===== config.mk =====
export PLATFORM = asap7
export DESIGN_NAME = hatch_seq
export DESIGN_NICKNAME = d
export VERILOG_FILES = /design/src/rtl/hatch_seq.sv
export SDC_FILE = /design/constraint.sdc
export NUM_CORES = 1
export LEC_CHECK = 0
export ABC_AREA = 0
export BUFFER_PORTS_ARGS = -buffer_cell BUFx2_ASAP7_75t_R
export CORE_MARGIN = 2.5
export CORE_UTILIZATION = 48
export CORNER = BC
export CTS_CLUSTER_SIZE = 25
export DETAILED_ROUTE_END_ITERATION = 10
export PLACE_DENSITY = 0.68
export SYNTH_ARGS = -nofsm -noshare
export SYNTH_HDL_FRONTEND = slang
export SYNTH_SLANG_ARGS = --single-unit

===== constraint.sdc =====
# times in ps, capacitances in fF
create_clock -name clk -period 360 [get_ports clk]
set_clock_uncertainty 20 [all_clocks]
set_input_delay 72 -clock clk [delete_from_list [all_inputs] [get_ports clk]]
set_output_delay 72 -clock clk [all_outputs]
set_load 1 [all_outputs]

===== src/rtl/hatch_seq.sv =====
// hatch_seq: egg-hatching sequencer producing the dot-matrix pattern index and status flags.
// Optional macro HATCH_CHICK_ANIM_EN animates the DONE pattern between 9 and 10.
module hatch_seq #(
  parameter int unsigned CLK_HZ    = 1000,
  parameter int unsigned STAGE_SEC = 2,
  parameter int unsigned HATCH_SEC = 3,
  parameter int unsigned ALARM_SEC = 5
) (
  input  logic       clk,
  input  logic       rst,
  input  logic       st,
  input  logic       temp,
  output logic [3:0] num,
  output logic       busy,
  output logic       done,
  output logic       fail
);

  localparam int unsigned StageCyc = STAGE_SEC * CLK_HZ;
  localparam int unsigned AlarmCyc = ALARM_SEC * CLK_HZ;
  localparam int unsigned HatchCyc = HATCH_SEC * CLK_HZ;
  localparam int unsigned HalfCyc  = CLK_HZ / 2;

  // Guard against zero-width counters for degenerate parameter choices.
  localparam int unsigned DwellW = (StageCyc > 1) ? $clog2(StageCyc) : 1;
  localparam int unsigned BadW   = (AlarmCyc > 1) ? $clog2(AlarmCyc) : 1;
  localparam int unsigned HatchW = (HatchCyc > 1) ? $clog2(HatchCyc) : 1;
  localparam int unsigned PhaseW = (HalfCyc > 1) ? $clog2(HalfCyc) : 1;

  localparam logic [DwellW-1:0] DwellLast = DwellW'(StageCyc - 1);
  localparam logic [BadW-1:0]   BadLast   = BadW'(AlarmCyc - 1);
  localparam logic [HatchW-1:0] HatchLast = HatchW'(HatchCyc - 1);
  localparam logic [PhaseW-1:0] PhaseLast = PhaseW'(HalfCyc - 1);

  typedef enum logic [2:0] {
    StIdle,
    StGrow,
    StWarn,
    StHatch,
    StDone,
    StFail
  } state_e;

  state_e            state_q, state_d;
  logic [2:0]        stage_q, stage_d;
  logic [DwellW-1:0] dwell_q, dwell_d;
  logic [BadW-1:0]   bad_q, bad_d;
  logic [HatchW-1:0] hatch_q, hatch_d;
  logic [PhaseW-1:0] phase_q, phase_d;
  logic [3:0]        num_q, num_d;
  logic              busy_q, busy_d;
  logic              done_q, done_d;
  logic              fail_q, fail_d;

  always_comb begin
    state_d = state_q;
    stage_d = stage_q;
    dwell_d = dwell_q;
    bad_d   = bad_q;
    hatch_d = hatch_q;
    phase_d = phase_q;
    num_d   = num_q;

    if (!st) begin
      state_d = StIdle;
      stage_d = '0;
      dwell_d = '0;
      bad_d   = '0;
      hatch_d = '0;
      phase_d = '0;
      num_d   = 4'd0;
    end else begin
      case (state_q)
        StIdle: begin
          state_d = StGrow;
          stage_d = '0;
          dwell_d = '0;
          num_d   = 4'd0;
        end
        StGrow: begin
          // A temperature fault wins over stage advance; dwell holds this cycle.
          if (!temp) begin
            state_d = StWarn;
            bad_d   = '0;
            num_d   = 4'd8;
          end else if (dwell_q == DwellLast) begin
            dwell_d = '0;
            if (stage_q == 3'd5) begin
              state_d = StHatch;
              stage_d = '0;
              hatch_d = '0;
              phase_d = '0;
              num_d   = 4'd6;
            end else begin
              stage_d = stage_q + 3'd1;
              num_d   = {1'b0, stage_q + 3'd1};
            end
          end else begin
            dwell_d = dwell_q + DwellW'(1);
            num_d   = {1'b0, stage_q};
          end
        end
        StWarn: begin
          if (temp) begin
            state_d = StGrow;
            bad_d   = '0;
            num_d   = {1'b0, stage_q};
          end else if (bad_q == BadLast) begin
            state_d = StFail;
            bad_d   = '0;
            num_d   = 4'd11;
          end else begin
            bad_d = bad_q + BadW'(1);
            num_d = 4'd8;
          end
        end
        StHatch: begin
          if (hatch_q == HatchLast) begin
            state_d = StDone;
            hatch_d = '0;
            phase_d = '0;
            num_d   = 4'd9;
          end else begin
            hatch_d = hatch_q + HatchW'(1);
            if (phase_q == PhaseLast) begin
              phase_d = '0;
              num_d   = (num_q == 4'd6) ? 4'd7 : 4'd6;
            end else begin
              phase_d = phase_q + PhaseW'(1);
            end
          end
        end
        StDone: begin
`ifdef HATCH_CHICK_ANIM_EN
          if (phase_q == PhaseLast) begin
            phase_d = '0;
            num_d   = (num_q == 4'd9) ? 4'd10 : 4'd9;
          end else begin
            phase_d = phase_q + PhaseW'(1);
          end
`else
          num_d = 4'd9;
`endif
        end
        StFail: begin
          num_d = 4'd11;
        end
        default: begin
          state_d = StIdle;
          num_d   = 4'd0;
        end
      endcase
    end

    busy_d = (state_d == StGrow) || (state_d == StWarn) || (state_d == StHatch);
    done_d = (state_d == StDone);
    fail_d = (state_d == StFail);
  end

  always_ff @(posedge clk or posedge rst) begin
    if (rst) begin
      state_q <= StIdle;
      stage_q <= '0;
      dwell_q <= '0;
      bad_q   <= '0;
      hatch_q <= '0;
      phase_q <= '0;
      num_q   <= 4'd0;
      busy_q  <= 1'b0;
      done_q  <= 1'b0;
      fail_q  <= 1'b0;
    end else begin
      state_q <= state_d;
      stage_q <= stage_d;
      dwell_q <= dwell_d;
      bad_q   <= bad_d;
      hatch_q <= hatch_d;
      phase_q <= phase_d;
      num_q   <= num_d;
      busy_q  <= busy_d;
      done_q  <= done_d;
      fail_q  <= fail_d;
    end
  end

  assign num  = num_q;
  assign busy = busy_q;
  assign done = done_q;
  assign fail = fail_q;

endmodule


Word-level counts from Yosys, hierarchy flattened
Index checks and enable logic that the tools add are counted.
{"block": "word_totals", "regBits": 58, "in_bits": 4, "out_inout_bits": 7, "elab_cells": 92}
{"block": "op_classes", "add_sub_neg": 5, "eq_ne": 24, "n_mux": 45, "n_reduce_logical": 8}
{"operator": "$mux W12", "n": 5}
{"operator": "$mux W9", "n": 6}
{"operator": "$mux W13", "n": 4}
{"operator": "$mux W3", "n": 12}
{"operator": "$mux W11", "n": 3}
{"operator": "$pmux W13 S2", "n": 1}
{"operator": "$mux W4", "n": 6}
{"operator": "$pmux W12 S2", "n": 1}
{"operator": "$pmux W11 S2", "n": 1}
{"operator": "$pmux W4 S5", "n": 1}
{"operator": "$pmux W9 S2", "n": 1}
{"operator": "$eq A3 B3 Y1 const B", "n": 5}
{"operator": "$pmux W3 S5", "n": 1}
{"operator": "$add A13 B1 Y13 const B", "n": 1}
{"operator": "$eq A13 B13 Y1 const B", "n": 1}
{"operator": "$add A12 B1 Y12 const B", "n": 1}
{"operator": "$eq A12 B12 Y1 const B", "n": 1}
{"operator": "$eq A3 B2 Y1 const B", "n": 4}
{"operator": "$ne A3 B3 Y1 const B", "n": 4}
{"operator": "$add A11 B1 Y11 const B", "n": 1}
{"operator": "$eq A11 B11 Y1 const B", "n": 1}
{"operator": "$add A9 B1 Y9 const B", "n": 1}
{"operator": "$eq A9 B9 Y1 const B", "n": 1}
{"operator": "$ne A3 B1 Y1 const B", "n": 3}
{"operator": "13 further kinds", "n": 16}

Logic depth before layout (Yosys ltp)
{"block": "logic_depth", "word_depth": 9, "mapped_depth": 8, "depth_no_buf": 7}

Worst setup path after synthesis
OpenSTA, ideal clock, no wires.
{"block": "synth_path", "path_type": "input port to flip-flop", "startpoint": "input port temp", "endpoint": "register phase_q[8]", "setup_ps": 14.6, "arrival_ps": 251.1, "required_ps": 325.4, "slack_ps": 74.2, "cell_stages": 8, "n_path_buf": 2, "cell_sequence": "BUFx2 NAND2x1 OR5x1 AO32x2 BUFx6f OR4x1 XOR2x2 AND2x2"}
{"block": "synth_between", "elab_chain_len": 2}
{"element": "start: declaration", "line_no": "12", "source": "input logic temp,"}
{"element": "$ne A3 B3 Y1 (no line)"}
{"element": "$reduce_and A4 Y1 (no line)"}
{"element": "end signal: assignment", "line_no": "178", "source": "phase_q <= phase_d;"}
{"element": "end: declaration", "line_no": "49", "source": "logic [PhaseW-1:0] phase_q, phase_d;"}
No other way between the ends.
A chain may end at the register's enable or synchronous reset.

Worst setup path after layout
{"block": "layout_path", "startpoint": "register dwell_q[0]", "endpoint": "register phase_q[5]"}
{"block": "layout_between", "elab_chain_len": 3}
{"element": "start: declaration", "line_no": "46", "source": "logic [DwellW-1:0] dwell_q, dwell_d;"}
{"element": "start signal: assignment", "line_no": "175", "source": "dwell_q <= dwell_d;"}
{"element": "$eq A11 B11 Y1", "line_no": "86", "source": "end else if (dwell_q == DwellLast) begin"}
{"element": "$ne A3 B3 Y1 (no line)"}
{"element": "$reduce_and A4 Y1 (no line)"}
No other way between the ends.

==> results.ini <==
[run_status]
status=completed

[timing]
timing.final.ws_setup_ps=49.7
max_clock_freq_mhz=3220
relSlewSlack=0.590
setup_violations=0
rsz0062_at_grt=false
tightest_slew_ps=131
period_share=0.862
drv_slew=0
setup_tns_ps=0
hold_violations=0
finalCriticalPeriod_ps=310

[drt]
drc=0
vias_per_cell=6.99
drt_iter0_drc=134
ant_nets=0
routed_wl_um=814
first_pass_iters=2
vias=3280
m4RoutedLength_um=53
wire_per_inst_um=1.74
drt-m2-wl_um=324
wl_m3_um=419

[final_layout]
nFillCells=553
final_area_um2=53.6
final_cell_mix=DFFASRHQNx1, TIEHIx1, OR3x1
area_delta_synth_final_pct=12.0
nets=396
fin_cells=469
drive_gt1_frac=0.229
n_antenna_cell=0

[clock_network]
cts_sinks=58
cts_tree=done
cts_buffers=9
ctsResizeCount=0
cts_setup_buffers=0
cts-htree-levels=3
cts-root-buf=BUFx2
cts_buffer_depth=2
path_clk_slew_ps=24
clk_latency_ps=46
hold_buffers=0

[yosys]
synth_cells=326
yosysWarnings=1
synth.avg_cell_area_um2=0.147
synth_cell_types=32
ys_ff_latch=58
syn_area_um2=47.8
yosysSeqAreaShare=0.460

[grt]
grt_max_degree=59
grt_overflow=0
grtUsageTotal=0.0445
grt_pass1_vias=3020
grt_first_pass_wirelength_um=1370

[die]
fp.dieArea_um2=224
die_w_um=15.0
die_y_um=15.0
io-pin-count=11
coreArea_um2=96.6
start_util=0.495
rows=36

[pwr]
power_density_nw_per_um2=7900
max-vdd-ir-drop_mv=1.99
leakagePower_nw=24.1

[placed_design]
gp_congestion=0.540
dp.cells=453
port_buffers=10
dp_slack_ps=48.0
dp_hpwl_um=583
placed_area_um2=52.2

[critical_path]
cp-end-kind=flip-flop
critPathRequiredTime_ps=374
crit_arrival_ps=324
worstSetupStartpointType=flip-flop
path_class=flip-flop to flip-flop
crit_path_max_fanout=23

[hold_path]
hold_class=flip-flop to flip-flop

[job]
maxCapViolations=0

-- worst max-delay path, cell delays in order (launching register included) --
cell         delay [ps]
DFFASRHQNx1          62
OR4x1                41
OR5x1                37
AO32x2               51
OR4x1                41
XOR2x2               28
AND2x2               14
-- final cells by class --
type	instances	area (um^2)	area share
Multi-Input combinational cell	228	23.5	0.438
Sequential cell	58	22.0	0.410
Tie cell	58	2.54	0.0473
Tap cell	72	2.10	0.0392
Timing Repair Buffer	14	1.08	0.0201
Inverter	23	1.01	0.0188
Clock buffer	11	0.962	0.0180
Clock inverter	5	0.437	0.00816
-- state kept, by name (all words and copies together), names as in the netlist --
name and flops:
bad_q 13, fail 1, state_q 3, hatch_q 12, stage_q 3, num 4
phase_q 9, dwell_q 11, busy 1, done 1
-- cells in the mapped netlist --
cell / number / share of area
DFFASRHQNx1: 58 / 0.46
OR3x1: 27 / 0.049
OAI21x1: 26 / 0.063
INVx1: 23 / 0.021
NAND2x1: 21 / 0.038
AND3x1: 20 / 0.037
AND2x2: 17 / 0.031
AO21x1: 17 / 0.031
OR4x1: 16 / 0.034
BUFx2: 14 / 0.021
OR2x2: 13 / 0.024
NOR2x1: 9 / 0.016
OA21x2: 9 / 0.019
XOR2x2: 9 / 0.030
OA211x2: 7 / 0.017
AND4x1: 6 / 0.013
AO32x1: 6 / 0.015
OR5x1: 6 / 0.015
AOI21x1: 5 / 0.012
AO221x1: 2 / 0.0061
AOI211x1: 2 / 0.0073
BUFx6f: 2 / 0.0061
XNOR2x2: 2 / 0.0067
AND3x2: 1 / 0.0021
AND5x1: 1 / 0.0024
AO32x2: 1 / 0.0027
NOR3x1: 1 / 0.0034
OA222x2: 1 / 0.0037
OA31x2: 1 / 0.0046
OAI22x1: 1 / 0.0030
TIEHIx1: 1 / 0.00091
XNOR2x1: 1 / 0.0037
-- power by group --
part | leakage [nW] | internal, mW | switching [mW]
logic | 17.3 | 0.0346 | 0.0485
registers | 5.85 | 0.158 | 0.0185
clock network | 0.989 | 0.0643 | 0.0993
-- logic make-up after synthesis --
logic type / synth area share
simple gates: 0.265
compound gates: 0.185
flops: 0.460
buf+inv: 0.0485
xor+xnor: 0.0405
other cells: 0.000915
-- through the flow --
step,utilization,total power [mW],hold WS [ps]
floorplan,-,0.258,18.0
global placement,0.540,0.263,20.0
detailed placement,0.540,0.264,20.9
CTS,0.555,0.424,21.1
global route,0.555,0.439,22.2
finish,0.555,0.424,21.1
-- routing by layer --
metal / up-vias / GRT usage / part of all wire
M1: 1237 / - / -
M2: 1882 / 0.0979 / 0.40
M3: 141 / 0.0914 / 0.51
M4: 20 / 0.0120 / 0.065
M5: 0 / 0.0145 / 0.021
M6: 0 / 0 / 0
M7: - / 0 / 0
-- worst paths after layout --
path | start | to | slack, ps | cells after the start
worst max register to register | dwell_q[0] | phase_q[5] | 50 | 6
worst min-delay path | bad_q[8] | bad_q[8] | 21 | 1
worst max-delay path | dwell_q[0] | phase_q[5] | 50 | 6
max in group asynchronous | rst | dwell_q[6] | 246 | 3
worst min register to register | bad_q[8] | bad_q[8] | 21 | 1
min in group asynchronous | rst | bad_q[9] | 42 | 3
No activity file was read; power rests on OpenSTA's default activity.
